$ cat src/rtl/lc3b_types.sv
// Shared types for the LC-3b line buffer: line/tag typedefs, FSM states and
// the address split between line tag and byte offset.
package lc3b_types;

    localparam int LINE_OFFSET_BITS = 4;

    typedef logic [15:0]  lc3b_word;
    typedef logic [127:0] lc3b_line;
    typedef logic [11:0]  lc3b_line_tag;

    typedef enum logic [1:0] {
        IDLE = 2'd0,
        RESP = 2'd1,
        WB   = 2'd2,
        FILL = 2'd3
    } lb_state_t;

    function automatic lc3b_word line_base(input lc3b_line_tag tag);
        return {tag, {LINE_OFFSET_BITS{1'b0}}};
    endfunction

endpackage

$ cat src/rtl/line_buffer_port_if.sv
// CPU-side and pmem-side signal bundle of the line buffer. The buffer is the
// slave of the core's memory port and drives the pmem request lines.
interface line_buffer_port_if;
    import lc3b_types::*;

    logic       mem_read;
    logic       mem_write;
    lc3b_word   mem_address;
    logic [1:0] mem_byte_enable;
    lc3b_word   mem_wdata;
    lc3b_word   mem_rdata;
    logic       mem_resp;

    logic       pmem_read;
    logic       pmem_write;
    lc3b_word   pmem_address;
    lc3b_line   pmem_wdata;
    lc3b_line   pmem_rdata;
    logic       pmem_resp;

    modport slave (
        input  mem_read, mem_write, mem_address, mem_byte_enable, mem_wdata,
        input  pmem_rdata, pmem_resp,
        output mem_rdata, mem_resp,
        output pmem_read, pmem_write, pmem_address, pmem_wdata
    );

    modport master (
        output mem_read, mem_write, mem_address, mem_byte_enable, mem_wdata,
        output pmem_rdata, pmem_resp,
        input  mem_rdata, mem_resp,
        input  pmem_read, pmem_write, pmem_address, pmem_wdata
    );

endinterface

$ cat src/rtl/line_word_extract.sv
// Combinational word select: picks 16-bit word word_sel_i out of a 128-bit line.
module line_word_extract
    import lc3b_types::*;
(
    input  lc3b_line   line_i,
    input  logic [2:0] word_sel_i,
    output lc3b_word   word_o
);

    logic [6:0] bitOff;

    always_comb begin
        bitOff = {word_sel_i, 4'b0000};
        word_o = line_i[bitOff +: 16];
    end

endmodule

$ cat src/rtl/line_buffer_port.sv
// Single-entry write-back 16-byte line buffer between the LC-3b memory port and
// 128-bit pmem. Define LINE_BUF_PERF_EN to add saturating hit/miss counters.
module line_buffer_port
    import lc3b_types::*;
(
    input  logic                clk,
    input  logic                reset,
    line_buffer_port_if.slave   bus
`ifdef LINE_BUF_PERF_EN
    ,
    output logic [15:0]         hit_count,
    output logic [15:0]         miss_count
`endif
);

    lb_state_t    state_q;
    lc3b_line_tag tag_q;
    logic         valid_q;
    logic         dirty_q;
    lc3b_line     data_q;

    lc3b_word     memRdata_q;
    logic         memResp_q;
    logic         pmemRead_q;
    logic         pmemWrite_q;
    lc3b_word     pmemAddress_q;
    lc3b_line     pmemWdata_q;

    lc3b_line_tag reqTag;
    logic         reqActive;
    logic         hit;
    lc3b_word     readWord;
    lc3b_line     mergedLine_d;
    logic [6:0]   bitOff;

    assign reqTag    = bus.mem_address[15:LINE_OFFSET_BITS];
    assign reqActive = bus.mem_read | bus.mem_write;
    assign hit       = valid_q && (tag_q == reqTag);

    line_word_extract uWordExtract (
        .line_i     (data_q),
        .word_sel_i (bus.mem_address[3:1]),
        .word_o     (readWord)
    );

    // Odd addresses only ever touch the high byte of the word, whatever be says.
    always_comb begin
        mergedLine_d = data_q;
        bitOff       = {bus.mem_address[3:1], 4'b0000};
        if (bus.mem_address[0]) begin
            mergedLine_d[bitOff + 7'd8 +: 8] = bus.mem_wdata[15:8];
        end else begin
            if (bus.mem_byte_enable[0]) mergedLine_d[bitOff +: 8] = bus.mem_wdata[7:0];
            if (bus.mem_byte_enable[1]) mergedLine_d[bitOff + 7'd8 +: 8] = bus.mem_wdata[15:8];
        end
    end

    always_ff @(posedge clk or posedge reset) begin
        if (reset) begin
            state_q       <= IDLE;
            tag_q         <= '0;
            valid_q       <= 1'b0;
            dirty_q       <= 1'b0;
            data_q        <= '0;
            memRdata_q    <= '0;
            memResp_q     <= 1'b0;
            pmemRead_q    <= 1'b0;
            pmemWrite_q   <= 1'b0;
            pmemAddress_q <= '0;
            pmemWdata_q   <= '0;
        end else begin
            case (state_q)
                IDLE: begin
                    if (reqActive) begin
                        if (hit) begin
                            if (bus.mem_write) begin
                                data_q  <= mergedLine_d;
                                dirty_q <= 1'b1;
                            end else begin
                                memRdata_q <= readWord;
                            end
                            memResp_q <= 1'b1;
                            state_q   <= RESP;
                        end else if (valid_q && dirty_q) begin
                            pmemWrite_q   <= 1'b1;
                            pmemAddress_q <= line_base(tag_q);
                            pmemWdata_q   <= data_q;
                            state_q       <= WB;
                        end else begin
                            pmemRead_q    <= 1'b1;
                            pmemAddress_q <= line_base(reqTag);
                            state_q       <= FILL;
                        end
                    end
                end
                RESP: begin
                    memResp_q <= 1'b0;
                    state_q   <= IDLE;
                end
                WB: begin
                    if (bus.pmem_resp) begin
                        dirty_q       <= 1'b0;
                        pmemWrite_q   <= 1'b0;
                        pmemRead_q    <= 1'b1;
                        pmemAddress_q <= line_base(reqTag);
                        state_q       <= FILL;
                    end
                end
                FILL: begin
                    if (bus.pmem_resp) begin
                        data_q     <= bus.pmem_rdata;
                        tag_q      <= reqTag;
                        valid_q    <= 1'b1;
                        dirty_q    <= 1'b0;
                        pmemRead_q <= 1'b0;
                        state_q    <= IDLE;
                    end
                end
                default: state_q <= IDLE;
            endcase
        end
    end

    assign bus.mem_rdata    = memRdata_q;
    assign bus.mem_resp     = memResp_q;
    assign bus.pmem_read    = pmemRead_q;
    assign bus.pmem_write   = pmemWrite_q;
    assign bus.pmem_address = pmemAddress_q;
    assign bus.pmem_wdata   = pmemWdata_q;

`ifdef LINE_BUF_PERF_EN
    logic [15:0] hitCount_q;
    logic [15:0] missCount_q;
    logic        startHit;
    logic        startMiss;

    assign startHit  = (state_q == IDLE) && reqActive && hit;
    assign startMiss = (state_q == IDLE) && reqActive && !hit;

    always_ff @(posedge clk or posedge reset) begin
        if (reset) begin
            hitCount_q  <= '0;
            missCount_q <= '0;
        end else begin
            if (startHit && (hitCount_q != 16'hFFFF)) hitCount_q <= hitCount_q + 16'd1;
            if (startMiss && (missCount_q != 16'hFFFF)) missCount_q <= missCount_q + 16'd1;
        end
    end

    assign hit_count  = hitCount_q;
    assign miss_count = missCount_q;
`endif

endmodule

$ cat src/flat_wrapper.sv
// flat-port wrapper written by rule: the top's interface ports become plain ports
module line_buffer_port_flat import lc3b_types::*;
  (clk, reset, bus_mem_read, bus_mem_write, bus_mem_address, bus_mem_byte_enable, bus_mem_wdata, bus_pmem_rdata, bus_pmem_resp, bus_mem_rdata, bus_mem_resp, bus_pmem_read, bus_pmem_write, bus_pmem_address, bus_pmem_wdata);
  line_buffer_port_if bus_i ();
  input  logic clk;
  input  logic reset;
  input wire logic [$bits(bus_i.mem_read)-1:0] bus_mem_read;
  input wire logic [$bits(bus_i.mem_write)-1:0] bus_mem_write;
  input wire logic [$bits(bus_i.mem_address)-1:0] bus_mem_address;
  input wire logic [$bits(bus_i.mem_byte_enable)-1:0] bus_mem_byte_enable;
  input wire logic [$bits(bus_i.mem_wdata)-1:0] bus_mem_wdata;
  input wire logic [$bits(bus_i.pmem_rdata)-1:0] bus_pmem_rdata;
  input wire logic [$bits(bus_i.pmem_resp)-1:0] bus_pmem_resp;
  output wire logic [$bits(bus_i.mem_rdata)-1:0] bus_mem_rdata;
  output wire logic [$bits(bus_i.mem_resp)-1:0] bus_mem_resp;
  output wire logic [$bits(bus_i.pmem_read)-1:0] bus_pmem_read;
  output wire logic [$bits(bus_i.pmem_write)-1:0] bus_pmem_write;
  output wire logic [$bits(bus_i.pmem_address)-1:0] bus_pmem_address;
  output wire logic [$bits(bus_i.pmem_wdata)-1:0] bus_pmem_wdata;
  assign bus_i.mem_read = bus_mem_read;
  assign bus_i.mem_write = bus_mem_write;
  assign bus_i.mem_address = bus_mem_address;
  assign bus_i.mem_byte_enable = bus_mem_byte_enable;
  assign bus_i.mem_wdata = bus_mem_wdata;
  assign bus_i.pmem_rdata = bus_pmem_rdata;
  assign bus_i.pmem_resp = bus_pmem_resp;
  assign bus_mem_rdata = bus_i.mem_rdata;
  assign bus_mem_resp = bus_i.mem_resp;
  assign bus_pmem_read = bus_i.pmem_read;
  assign bus_pmem_write = bus_i.pmem_write;
  assign bus_pmem_address = bus_i.pmem_address;
  assign bus_pmem_wdata = bus_i.pmem_wdata;
  line_buffer_port u_core (.clk(clk), .reset(reset), .bus(bus_i));
endmodule
$ cat config.mk
export PLATFORM = ihp-sg13g2
export DESIGN_NAME = line_buffer_port_flat
export DESIGN_NICKNAME = d
export VERILOG_FILES = /design/src/rtl/lc3b_types.sv /design/src/rtl/line_buffer_port_if.sv /design/src/rtl/line_word_extract.sv /design/src/rtl/line_buffer_port.sv /design/src/flat_wrapper.sv
export SDC_FILE = /design/constraint.sdc
export NUM_CORES = 1
export LEC_CHECK = 0
export BUFFER_PORTS_ARGS = -buffer_cell sg13g2_buf_2
export CAP_MARGIN = 20
export CORE_UTILIZATION = 30
export DETAILED_ROUTE_END_ITERATION = 8
export GPL_TIMING_DRIVEN = 0
export MAX_ROUTING_LAYER = Metal4
export PLACE_DENSITY = 0.49
export SETUP_SLACK_MARGIN = 0.5
export SYNTH_ARGS = -nofsm -noshare
export SYNTH_HDL_FRONTEND = slang
export SYNTH_HIERARCHICAL = 1
export SYNTH_SLANG_ARGS = --single-unit
$ cat constraint.sdc
create_clock -name clk -period 5.89 [get_ports clk]
set_input_delay 0.2945 -clock clk [delete_from_list [all_inputs] [get_ports clk]]
set_output_delay 0.2945 -clock clk [all_outputs]
set_load 0.02 [all_outputs]
* Word-level counts from Yosys, hierarchy flattened
Index checks and enable logic that the tools add are counted.
** Word-level totals
- Bits in registers :: 307
- Input bits :: 167
- Output and inout bits :: 163
- Logic and storage cells :: 94
** Operators by class
- Add/sub/neg operators :: 3
- Eq/ne operators :: 13
- Shift operators :: 5
- Muxes and demuxes :: 40
- Bitwise operators :: 3
- Reductions and logical operators :: 19
** Operators with widths (count)
- two-way mux 128 bit :: 8
- bitwise mux 128 bit :: 3
- case mux 128 bit (2 select lines) :: 1
- variable shift 8 x 9 -> 128 bit (first input constant) :: 2
- indexed part select 8 x 9 -> 128 bit :: 2
- indexed part select 128 x 8 -> 16 bit :: 1
- two-way mux 16 bit :: 4
- case mux 16 bit (2 select lines) :: 1
- negator 7 -> 9 bit :: 2
- AND reduction 5 bit :: 3
- two-way mux 1 bit :: 14
- equality test 12 bit :: 1
- AND reduction 4 bit :: 3
- inequality test 2 bit (second input constant) :: 5
- two-way mux 2 bit :: 4
- inequality test 2 x 1 -> 1 bit (second input constant) :: 4
- case mux 2 bit (4 select lines) :: 1
- nonzero test 2 bit :: 4
- adder 7 x 4 -> 7 bit (second input constant) :: 1
- case mux 1 bit (2 select lines) :: 3
- AND reduction 3 bit :: 2
- AND reduction 6 bit :: 1
- equality test 2 bit (second input constant) :: 2
- case mux 1 bit (3 select lines) :: 1
- other kinds (8) :: 10

* Logic depth before layout (Yosys ltp)
Gate-level depths: netlist (run 1).
- Depth after elaboration :: 12
- Mapped depth :: 10
- Mapped depth without buffers :: 5

* Modules after synthesis
Netlist (run 1), hierarchy kept.
** Modules (own cells, without submodules)
- line_buffer_port :: times used 1, cells an instance 1228, area each 26162.7 µm², sequential area each 14843.6 µm²
- line_word_extract :: times used 1, cells an instance 58, area each 1761.8 µm², sequential area each 0.0 µm²

* Worst setup path after synthesis (run 1)
OpenSTA, ideal clock, no wires.
- Path kind :: input port to flip-flop
- Start :: in bus_mem_address[15]
- End :: reg u_core.memRdata_q[0] (netlist: u_core/bus.mem_rdata[0])
- Library setup time :: 0.122 ns
- Arrival time :: 1.310 ns
- Required time :: 5.768 ns
- Setup slack :: 4.458 ns
- Stages :: 8
- Buffers on the path :: 3
- Cell sequence :: xor2_1 or3_1 nor4_2 buf_2 and4_1 buf_8 buf_16 mux2_1
** Between the ends
- Longest elaborated chain between the ends :: 3
** RTL lines
- start: declaration :: line flat_wrapper.sv:9 : input wire logic [$bits(bus_i.mem_address)-1:0] bus_mem_address;
- equality test 12 bit :: line line_buffer_port.sv:38 : assign hit = valid_q && (tag_q == reqTag);
- logical AND 1 bit :: line line_buffer_port.sv:38
- AND reduction 4 bit (no source line)
- end signal: assignment :: line line_buffer_port.sv:80 : memRdata_q <= readWord;
- end: declaration :: line line_buffer_port.sv:22 : lc3b_word memRdata_q;
Every way passes these cells.
A chain may end at the register's enable or synchronous reset.

* Worst setup path after layout (run 1)
- Start :: reg u_core.tag_q[11]
- End :: reg u_core.pmemWdata_q[24] (netlist: u_core/bus.pmem_wdata[24])
** Between the ends
- Longest elaborated chain between the ends :: 4
** RTL lines
- start: declaration :: line line_buffer_port.sv:17 : lc3b_line_tag tag_q;
- start signal: assignment :: line line_buffer_port.sv:112 : tag_q <= reqTag;
- equality test 12 bit :: line line_buffer_port.sv:38
- logical AND 1 bit :: line line_buffer_port.sv:38
- NOT 1 bit (no source line)
- AND reduction 4 bit (no source line)
- end signal: assignment :: line line_buffer_port.sv:87 : pmemWdata_q <= data_q;
- end: declaration :: line line_buffer_port.sv:27 : lc3b_line pmemWdata_q;
Every way passes these cells.

==> results of run 1 <==
[metrics by stage]
step / setup slack [ps] / util
floorplan: 2810 / -
global placement: 1290 / 0.334
detailed placement: 3090 / 0.344
CTS: 3260 / 0.368
global route: 3110 / 0.369
finish: 3340 / 0.369
[sequential cells by signal, summed over array words and instances, names as in the netlist]
| register | flops |
|---|---|
| u_core/bus.mem_rdata | 16 |
| u_core/bus.mem_resp | 1 |
| u_core/bus.pmem_address | 12 |
| u_core/bus.pmem_read | 1 |
| u_core/bus.pmem_wdata | 128 |
| u_core/bus.pmem_write | 1 |
| u_core/data_q | 128 |
| u_core/dirty_q | 1 |
| u_core/state_q | 2 |
| u_core/tag_q | 12 |
| u_core/valid_q | 1 |
[metal layers]
metal / up-vias / track usage / part of all wire
Metal1: 5831 / - / -
Metal2: 5835 / 0.228 / 0.50
Metal3: 235 / 0.170 / 0.48
Metal4: 0 / 0.000182 / 0.022
Metal5: - / - / 0
[synthesized netlist by cell type]
| cell type | instances |
|---|---|
| nand2_1 | 144 |
| nand3_1 | 3 |
| mux4_1 | 32 |
| xnor2_1 | 7 |
| o21ai_1 | 70 |
| nor4_2 | 10 |
| a22oi_1 | 73 |
| and2_1 | 2 |
| inv_1 | 79 |
| a21oi_1 | 70 |
| nand2b_1 | 7 |
| buf_1 | 35 |
| xor2_1 | 9 |
| a21o_1 | 64 |
| buf_8 | 3 |
| nor2b_1 | 2 |
| or4_1 | 2 |
| nand2_2 | 8 |
| inv_2 | 1 |
| buf_2 | 35 |
| buf_4 | 18 |
| nor2_1 | 7 |
| nor4_1 | 2 |
| nor3_1 | 1 |
| nand4_1 | 5 |
| and4_1 | 2 |
| tielo | 1 |
| buf_16 | 19 |
| a21oi_2 | 8 |
| mux2_1 | 260 |
| or2_1 | 3 |
| dfrbpq_1 | 303 |
| or3_1 | 1 |
[cell type report]
| class | instances | share of cell area |
|---|---|---|
| Timing Repair Buffer | 444 | 0.112 |
| Multi-Input combinational cell | 792 | 0.320 |
| Inverter | 80 | 0.0129 |
| Buffer | 110 | 0.0520 |
| Clock inverter | 1 | 0.000160 |
| Tie cell | 4 | 0.000855 |
| Clock buffer | 49 | 0.0654 |
| Sequential cell | 303 | 0.437 |
[cell usage in the layout, fill, tap and decap left out, types with 3 or more instances in the layout]
master / count
dfrbpq_1: 303
buf_2: 349
nand2_2: 8
or2_1: 3
nand2b_1: 7
a21oi_2: 8
inv_1: 79
buf_4: 18
xnor2_1: 7
nand4_1: 5
mux2_1: 260
nand2_1: 144
a21o_1: 64
nor4_2: 10
buf_8: 3
mux4_1: 32
buf_16: 68
xor2_1: 9
o21ai_1: 70
buf_1: 165
tielo: 4
a21oi_1: 70
a22oi_1: 73
nor2_1: 7
nand3_1: 3
[logic make-up after synthesis]
group                     Yosys count  share of synthesized area
other                               1                   0.000260
AOI/OAI and AO/OA                 285                      0.107
muxes                             292                      0.213
xor gates and xnor gates           16                    0.00832
and+or+nand+nor                   199                     0.0613
buffers and inverters             190                     0.0789
DFF                               303                      0.532
[where the power goes]
group / internal (mW) / switching [mW]
Sequential: 3.36 / 0.271
Combinational: 0.605 / 0.714
Clock: 1.21 / 0.661
[worst max-delay path: stages (launching register included)]
cell and delay [ps]:
dfrbpq_1 190, xor2_1 130, nor4_2 240, nand4_1 210, nand4_1 110, buf_4 130, buf_16 80, buf_1 530
buf_16 210, buf_1 330, mux2_1 250
[worst max path at each step]
stage,startpoint,to,slack [ps],depth (start not counted)
finish,u_core/tag_q[11]$_DFFE_PP0P_,u_core/bus.pmem_wdata[24]$_DFFE_PP0P_,3340,10
global route,u_core/tag_q[5]$_DFFE_PP0P_,u_core/bus.pmem_wdata[25]$_DFFE_PP0P_,3110,10
CTS,u_core/tag_q[11]$_DFFE_PP0P_,u_core/bus.pmem_wdata[25]$_DFFE_PP0P_,3260,10
detailed placement,bus_mem_address[15],u_core/bus.pmem_wdata[25]$_DFFE_PP0P_,3090,11
global placement,reset,u_core/bus.pmem_wdata[52]$_DFFE_PP0P_,1290,2
floorplan,reset,u_core/bus.mem_rdata[0]$_DFFE_PP0P_,2810,1
==> out/qor.yml, run 1 <==
status: "finished, final reports clean"
period_share: 0.433
initialDrtViolationCount: 770
grt_pass1_vias: 12773
cts_tree: "done"
seq_area_frac_synth: 0.532
globalplace.congestion: 0.695
regArea_sq_um: 14800
layout.nets: 1949
wl_metal3_um: 42500
power.total_mw: 6.83
worstMarginPinSlew_ps: 691
syn_area_sq_um: 27900
hold_start: "bus_mem_write"
clk_latency_ps: 280
antenna_found_initial: 0
die_w_um: 340
max_freq_ghz: 0.392
place_area_sq_um: 31700
rr_startpoint: "u_core/tag_q[11]$_DFFE_PP0P_"
grt.overflow.total: 0
clkTransAtPathRegs_ps: 30
start_kind: "register"
vias: 11901
route.detailed.drc: 0
ys_seq_elements: 303
synth.distinct_cells: 33
syn_avg_cell_area_sq_um: 21.7
whs_path_depth: 3
end_kind: "register"
p_leak_nw: 3870
ys_warn_count: 5
rows: 80
area_growth_pct: 21.6
cts_resized: 0
dieHeight_um: 340
dp_hpwl_um: 72100
multi_input_area_sq_um: 10900
design_area_sq_um: 34000
core_sq_um: 92200
fin_setup_tns_ps: 0
period_needed_ps: 2550
synthCells: 1286
worst-r2r-cell-count: 10
critPathKind: "register to register"
worst_ep_required_time_ps: 6050
routedWlPerCell_um: 49.9
cts_buffers: 47
r2r_slack_ps: 3340
maxCapViolations: 0
rsz0062_at_grt: "no"
maxSlewViolCount: 0
fillers: 5694
grt_max_degree: 11
cts_hold_buf: 0
dp_cells: 1732
rr_endpoint: "u_core/bus.pmem_wdata[24]$_DFFE_PP0P_"
via_per_inst: 6.67
maxSlewHeadroom: 0.724
irDropWorstVdd_v: 0.00365
synth_top_cell_by_area: "dfrbpq_1"
ant_nets: 0
skew_ps: 7.01
critPathArrivalTime_ps: 2710
postCtsSetupBuffers: 0
hold_viol: 0
synth_area_leaders: "dfrbpq_1, mux2_1, mux4_1"
htreeDepth: 3
final_cells: 1783
setup_viol_count_final: 0
cts.sinks: 303
cp_max_fo: 8
hp-class: "input port to register"
p_per_area_nw_per_um2: 201
diodes: 0
totalWireLength_um: 88900
taps: 0
wl_metal4_um: 1940
num_io_pins: 330
die_area_sq_um: 116000
firstDrtPassIters: 5
drv_fanout: 0
hold_end: "u_core/dirty_q$_DFFE_PP0P_"
clockBufferDepth: 3
metal2_length_um: 44500
start_util: 0.303
drive_gt1_frac: 0.261
track_usage: 0.136
cts_root_buf: "buf_16"
port_buffers: 314
grt_pass1_wl_um: 120000
hold-worst-slack_ps: 211
synth_top_cell_area_share: 0.532
(Power assumes the default switching activity.)
==> run 2: changes to the inputs <==
--- a/config.mk
+++ b/config.mk
@@ -11,7 +11,7 @@
 export DETAILED_ROUTE_END_ITERATION = 8
 export GPL_TIMING_DRIVEN = 0
 export MAX_ROUTING_LAYER = Metal4
-export PLACE_DENSITY = 0.49
+export PLACE_DENSITY = 0.47
 export SETUP_SLACK_MARGIN = 0.5
 export SYNTH_ARGS = -nofsm -noshare
 export SYNTH_HDL_FRONTEND = slang
==> constraint.sdc (replaced) <==
create_clock -name clk -period 2.5 [get_ports clk]
set_input_delay 0.125 -clock clk [delete_from_list [all_inputs] [get_ports clk]]
set_output_delay 0.125 -clock clk [all_outputs]
set_load 0.02 [all_outputs]
==> run 2 against run 1 <==
Against the previous run:
- largest cell class unchanged
- sequential share of layout area down 0.31 points
- count of clock-buffer cells in the layout unchanged
- critical path type is now input port to register
- die area did not move
- cell count grew 0.39%
- via count unchanged
- sequential power increased by 140%
- hold slack lost 150 ps
- clock power up 130%
==> out/qor.yml, run 2 (synthesis gave the netlist of run 1 again) <==
endpoint: "u_core/data_q[27]$_DFFE_PP0P_"
worstMarginPinSlew_ps: 629
wl_metal4_um: 1970
dp_hpwl_um: 71500
crit_path_max_incr_delay_ps: 360
port_buffers: 314
r2r_slack_ps: 640
rows: 80
fin_setup_tns_ps: 0
clockBufferDepth: 3
initialDrtViolationCount: 654
worst-r2r-cell-count: 12
dieHeight_um: 340
drive_gt1_frac: 0.279
period_needed_ps: 1870
layout.nets: 1956
grt_max_degree: 11
mostFrequentLayoutCells: "buf_2, dfrbpq_1, mux2_1"
core_sq_um: 92200
globalplace.congestion: 0.686
maxSlewViolCount: 0
critPathArrivalTime_ps: 2030
skew_ps: 12.7
die_w_um: 340
htreeDepth: 3
die_area_sq_um: 116000
cts.sinks: 303
cpMaxStageDelayCell: "dlygate4sd3_1"
totalWireLength_um: 88700
dp_cells: 1731
rr_endpoint: "u_core/data_q[55]$_DFFE_PP0P_"
firstDrtPassIters: 5
setup_viol_count_final: 0
metal2_length_um: 44300
grt_pass1_vias: 12810
status: "finished, final reports clean"
maxCapViolations: 0
hp-class: "input port to register"
drv_fanout: 0
start_kind: "input port"
worst_ep_required_time_ps: 2660
clk_latency_ps: 280
rr_startpoint: "u_core/state_q[0]$_DFFE_PP0P_"
rsz0062_at_grt: "no"
layout_commonest_cell: "buf_2"
wl_metal3_um: 42400
clkTransAtPathRegs_ps: 30
via_per_inst: 6.65
period_share: 0.748
grt_pass1_wl_um: 120000
cp_max_fo: 8
ant_nets: 0
taps: 0
track_usage: 0.135
grt.overflow.total: 0
crit_path_frequent_cell: "buf_2"
cts_buffers: 47
vias: 11901
end_kind: "register"
start_util: 0.303
cts_tree: "done"
worstPathCellList: "dlygate4sd3_1 -> buf_2 -> xnor2_1 -> nand4_1 -> nor4_2 -> buf_2 -> buf_8 -> buf_2 -> buf_2 -> buf_1 -> a21oi_1 -> a21o_1"
p_leak_nw: 3860
irDropWorstVdd_v: 0.00552
cts_root_buf: "buf_16"
diodes: 0
routedWlPerCell_um: 49.5
fillers: 5707
area_growth_pct: 22.5
hold_viol: 0
num_io_pins: 330
critPathKind: "input port to register"
p_per_area_nw_per_um2: 472
final_cells: 1790
startpoint: "bus_mem_address[7]"
route.detailed.drc: 0
antenna_found_initial: 0
maxSlewHeadroom: 0.749
max_freq_ghz: 0.535
-- run 2: changes by cell type in the layout (fill, tap and decap cells not counted), moves of 3 or more --
cell,change
dlygate4sd3_1,+3
buf_1,-29
buf_4,+7
buf_2,+22
buf_8,+4
-- run 2: worst max-delay path: cells and delay by family --
kind            cells  cell delay, ps
buf+inv             7            1230
simple gates        2             330
compound gates      2             240
xor+xnor            1             110
-- run 2: routing by layer --
layer / share of wire / vias to the layer above / GRT usage
Metal1: - / 5836 / -
Metal2: 0.50 / 5825 / 0.227
Metal3: 0.48 / 240 / 0.167
Metal4: 0.022 / 0 / 0.00197
Metal5: 0 / - / -
-- run 2: final cells by class --
type / count / area [sq um] / share of cell area
plain buffers: 110 / 1770 / 0.0516
flip-flops and latches: 303 / 14800 / 0.434
repair buffers: 451 / 4020 / 0.118
clock inverters: 1 / 5.44 / 0.000159
tie cells: 4 / 29.0 / 0.000848
multi-input cells: 792 / 10900 / 0.318
clock buffers: 49 / 2220 / 0.0650
inverters: 80 / 443 / 0.0129
-- run 2: how the worst min path moves through the flow --
| stage | start | slack, ps | end | cells past startpoint |
|---|---|---|---|---|
| after floorplan | bus_mem_write | 220 | u_core/dirty_q$_DFFE_PP0P_ | 2 |
| after global placement | u_core/bus.mem_resp$_DFFE_PP0P_ | 290 | u_core/bus.mem_resp$_DFFE_PP0P_ | 2 |
| after detailed placement | u_core/bus.mem_resp$_DFFE_PP0P_ | 290 | u_core/bus.mem_resp$_DFFE_PP0P_ | 2 |
| after CTS | bus_mem_address[7] | 6 | u_core/tag_q[3]$_DFFE_PP0P_ | 2 |
| after global routing | bus_mem_address[12] | 1 | u_core/tag_q[8]$_DFFE_PP0P_ | 2 |
| final | bus_mem_address[12] | 60 | u_core/tag_q[8]$_DFFE_PP0P_ | 2 |
-- run 2: where the power goes --
| group | switching [mW] | internal (mW) |
|---|---|---|
| sequential | 0.655 | 7.93 |
| combinational | 1.69 | 1.48 |
| clock | 1.55 | 2.85 |
-- run 2: through the flow --
stage | power [mW] | hold WS [ps] | worst slack, ps | utilization | area (sq um)
floorplan | 10.4 | 222 | 846 | - | 28000
global placement | 11.6 | 287 | -66.1 | 0.334 | 30800
detailed placement | 11.7 | 291 | -126 | 0.344 | 31700
CTS | 16.1 | 6.49 | 511 | 0.369 | 34000
global route | 16.7 | 1.30 | 501 | 0.371 | 34200
finish | 16.2 | 60.2 | 630 | 0.371 | 34200
-- run 2: timing repair --
action | CTS | global route
setup buffers | 1 | 4
hold buffers | 1 | 2
endpoints found under the setup margin | 182 | 172
gates resized for setup | 25 | 15
pin swaps | 1 | 5
hold endpoints to repair | 1 | 2
==> run 3: changes to the inputs <==
--- a/config.mk
+++ b/config.mk
@@ -11,7 +11,7 @@
 export DETAILED_ROUTE_END_ITERATION = 8
 export GPL_TIMING_DRIVEN = 0
 export MAX_ROUTING_LAYER = Metal4
-export PLACE_DENSITY = 0.47
+export PLACE_DENSITY = 0.49
 export SETUP_SLACK_MARGIN = 0.5
 export SYNTH_ARGS = -nofsm -noshare
 export SYNTH_HDL_FRONTEND = slang
==> constraint.sdc (replaced) <==
create_clock -name clk -period 1.6 [get_ports clk]
set_input_delay 0.08 -clock clk [delete_from_list [all_inputs] [get_ports clk]]
set_output_delay 0.08 -clock clk [all_outputs]
set_load 0.02 [all_outputs]
==> run 3 against run 2 <==
Against the previous run:
- sequential power grew 56%
- cell area is 11% higher
- setup slack worse by 620 ps
- hold slack worse by 1.7 ps
- global-route usage is essentially flat
- clock power up 55%
- combinational power grew 97%
- count of clock-buffer cells in the layout unchanged
- via count increased by 2.2%
- critical path depth fell by 2
- register-to-register slack got worse by 640 ps
- first-iteration DRC count rose by 15%
- critical path type is now register to register
- largest cell class unchanged
- largest power group unchanged
==> out/qor.yml, run 3 (synthesis gave the netlist of run 1 again) <==
cts_root_buf: "buf_16"
core_sq_um: 92200
cts_tree: "done"
vias: 12157
worst_ep_required_time_ps: 1760
dieHeight_um: 340
globalplace.congestion: 0.698
clkTransAtPathRegs_ps: 20
critPathArrivalTime_ps: 1750
maxSlewViolCount: 0
num_io_pins: 330
totalWireLength_um: 88900
layout.nets: 2029
cp_max_fo: 8
metal2_usage: 0.229
irDropWorstVdd_v: 0.0116
critPathKind: "register to register"
end_kind: "register"
area_growth_pct: 36.5
clockBufferDepth: 3
drv_fanout: 0
period_share: 0.997
grt_max_degree: 11
final_cells: 1863
grt.overflow.total: 0
use_metal3: 0.164
critPathBufInv: 5
ant_nets: 0
setup_viol_count_final: 0
start_kind: "register"
crit_path_frequent_cell: "buf_1"
crit_path_max_incr_delay_ps: 200
worstMarginPinSlew_ps: 689
skew_ps: 5.74
grt_use_metal4: 0.00336
grt_pass1_vias: 13063
mostFrequentLayoutCells: "buf_2, dfrbpq_1, mux2_1"
initialDrtViolationCount: 751
taps: 0
antenna_found_initial: 0
track_usage: 0.135
cts_buffers: 47
layout_commonest_cell: "buf_2"
place_ws_ps: -959
worstPathCellList: "xor2_1 -> nor4_2 -> buf_1 -> buf_1 -> buf_2 -> nand4_1 -> buf_4 -> a22oi_1 -> buf_8 -> mux2_1"
grt_busiest_layer: "Metal2"
clk_latency_ps: 280
hold_viol: 0
max_freq_ghz: 0.627
final_util: 0.414
status: "finished, final reports clean"
htreeDepth: 3
maxCapViolations: 0
rsz0062_at_grt: "yes"
rows: 80
hp-class: "input port to register"
fin_ws_ps: 4.73
grt_pass1_wl_um: 120000
maxSlewHeadroom: 0.725
cpMaxStageDelayCell: "nor4_2"
diodes: 0
via_per_inst: 6.53
routedWlPerCell_um: 47.7
p_leak_nw: 3740
dp_hpwl_um: 71700
fillers: 5402
cp_top_family: "buffers and inverters"
cts.sinks: 303
drive_gt1_frac: 0.342
firstDrtPassIters: 4
route.detailed.drc: 0
period_needed_ps: 1600
p_per_area_nw_per_um2: 695
dp_cells: 1730
die_w_um: 340
die_area_sq_um: 116000
start_util: 0.303
port_buffers: 314
## run 3: worst min-delay path, stage by stage
cell	delay, ps
buf_2	80
xnor2_1	80
o21ai_1	50
## run 3: final timing paths
check / start / end / cells past startpoint / slack [ps]
worst max-delay path: u_core/tag_q[1]$_DFFE_PP0P_ / u_core/data_q[4]$_DFFE_PP0P_ / 10 / 5
worst min-delay path: bus_pmem_resp / u_core/state_q[0]$_DFFE_PP0P_ / 3 / 60
worst max register to register: u_core/tag_q[1]$_DFFE_PP0P_ / u_core/data_q[4]$_DFFE_PP0P_ / 10 / 5
worst min register to register: u_core/bus.mem_resp$_DFFE_PP0P_ / u_core/bus.mem_resp$_DFFE_PP0P_ / 2 / 280
max in group asynchronous: reset / u_core/data_q[125]$_DFFE_PP0P_ / 6 / 540
min in group asynchronous: reset / u_core/bus.pmem_wdata[116]$_DFFE_PP0P_ / 3 / 250
## run 3: routing by layer
metal,wire [um],vias to the layer above,part of all wire
Metal5,0,-,0
Metal4,2370,0,0.027
Metal3,41900,248,0.47
Metal2,44700,5899,0.50
Metal1,-,6010,-
## run 3: area by class of cell
| class | instances | area [sq um] | area share |
|---|---|---|---|
| Sequential cell | 303 | 14900 | 0.390 |
| Multi-Input combinational cell | 792 | 11100 | 0.291 |
| Clock buffer | 49 | 2220 | 0.0583 |
| Inverter | 80 | 450 | 0.0118 |
| Timing Repair Buffer | 524 | 6900 | 0.181 |
| Clock inverter | 1 | 5.44 | 0.000143 |
| Tie cell | 4 | 29.0 | 0.000762 |
| Buffer | 110 | 2550 | 0.0670 |
## run 3: metrics by stage
step | total power [mW] | hold WS (ps) | setup TNS, ps | instance area (sq um)
after floorplan | 16.4 | 177 | 0 | 28300
after global placement | 18.2 | 272 | 0 | 31200
after detailed placement | 18.5 | 279 | -128220 | 32100
after CTS | 26.3 | 9.50 | -29.1 | 37500
after global routing | 27.4 | 27.5 | -9120 | 38100
final | 26.5 | 58.5 | 0 | 38100
## run 3: power breakdown
group / total (mW) / internal [mW] / switching, mW
sequential: 13.4 / 12.4 / 1.01
clock: 6.84 / 4.46 / 2.38
combinational: 6.24 / 3.32 / 2.92
total: 26.5 / 20.2 / 6.32
## run 3: what timing repair did
action | CTS | global route
resized for setup | 264 | 47
hold endpoints to repair | 13 | 0
hold buffers | 13 | 0
gates cloned | 0 | 0
pin swaps | 31 | 12
setup buffers | 48 | 21
setup endpoints to repair | 319 | 316
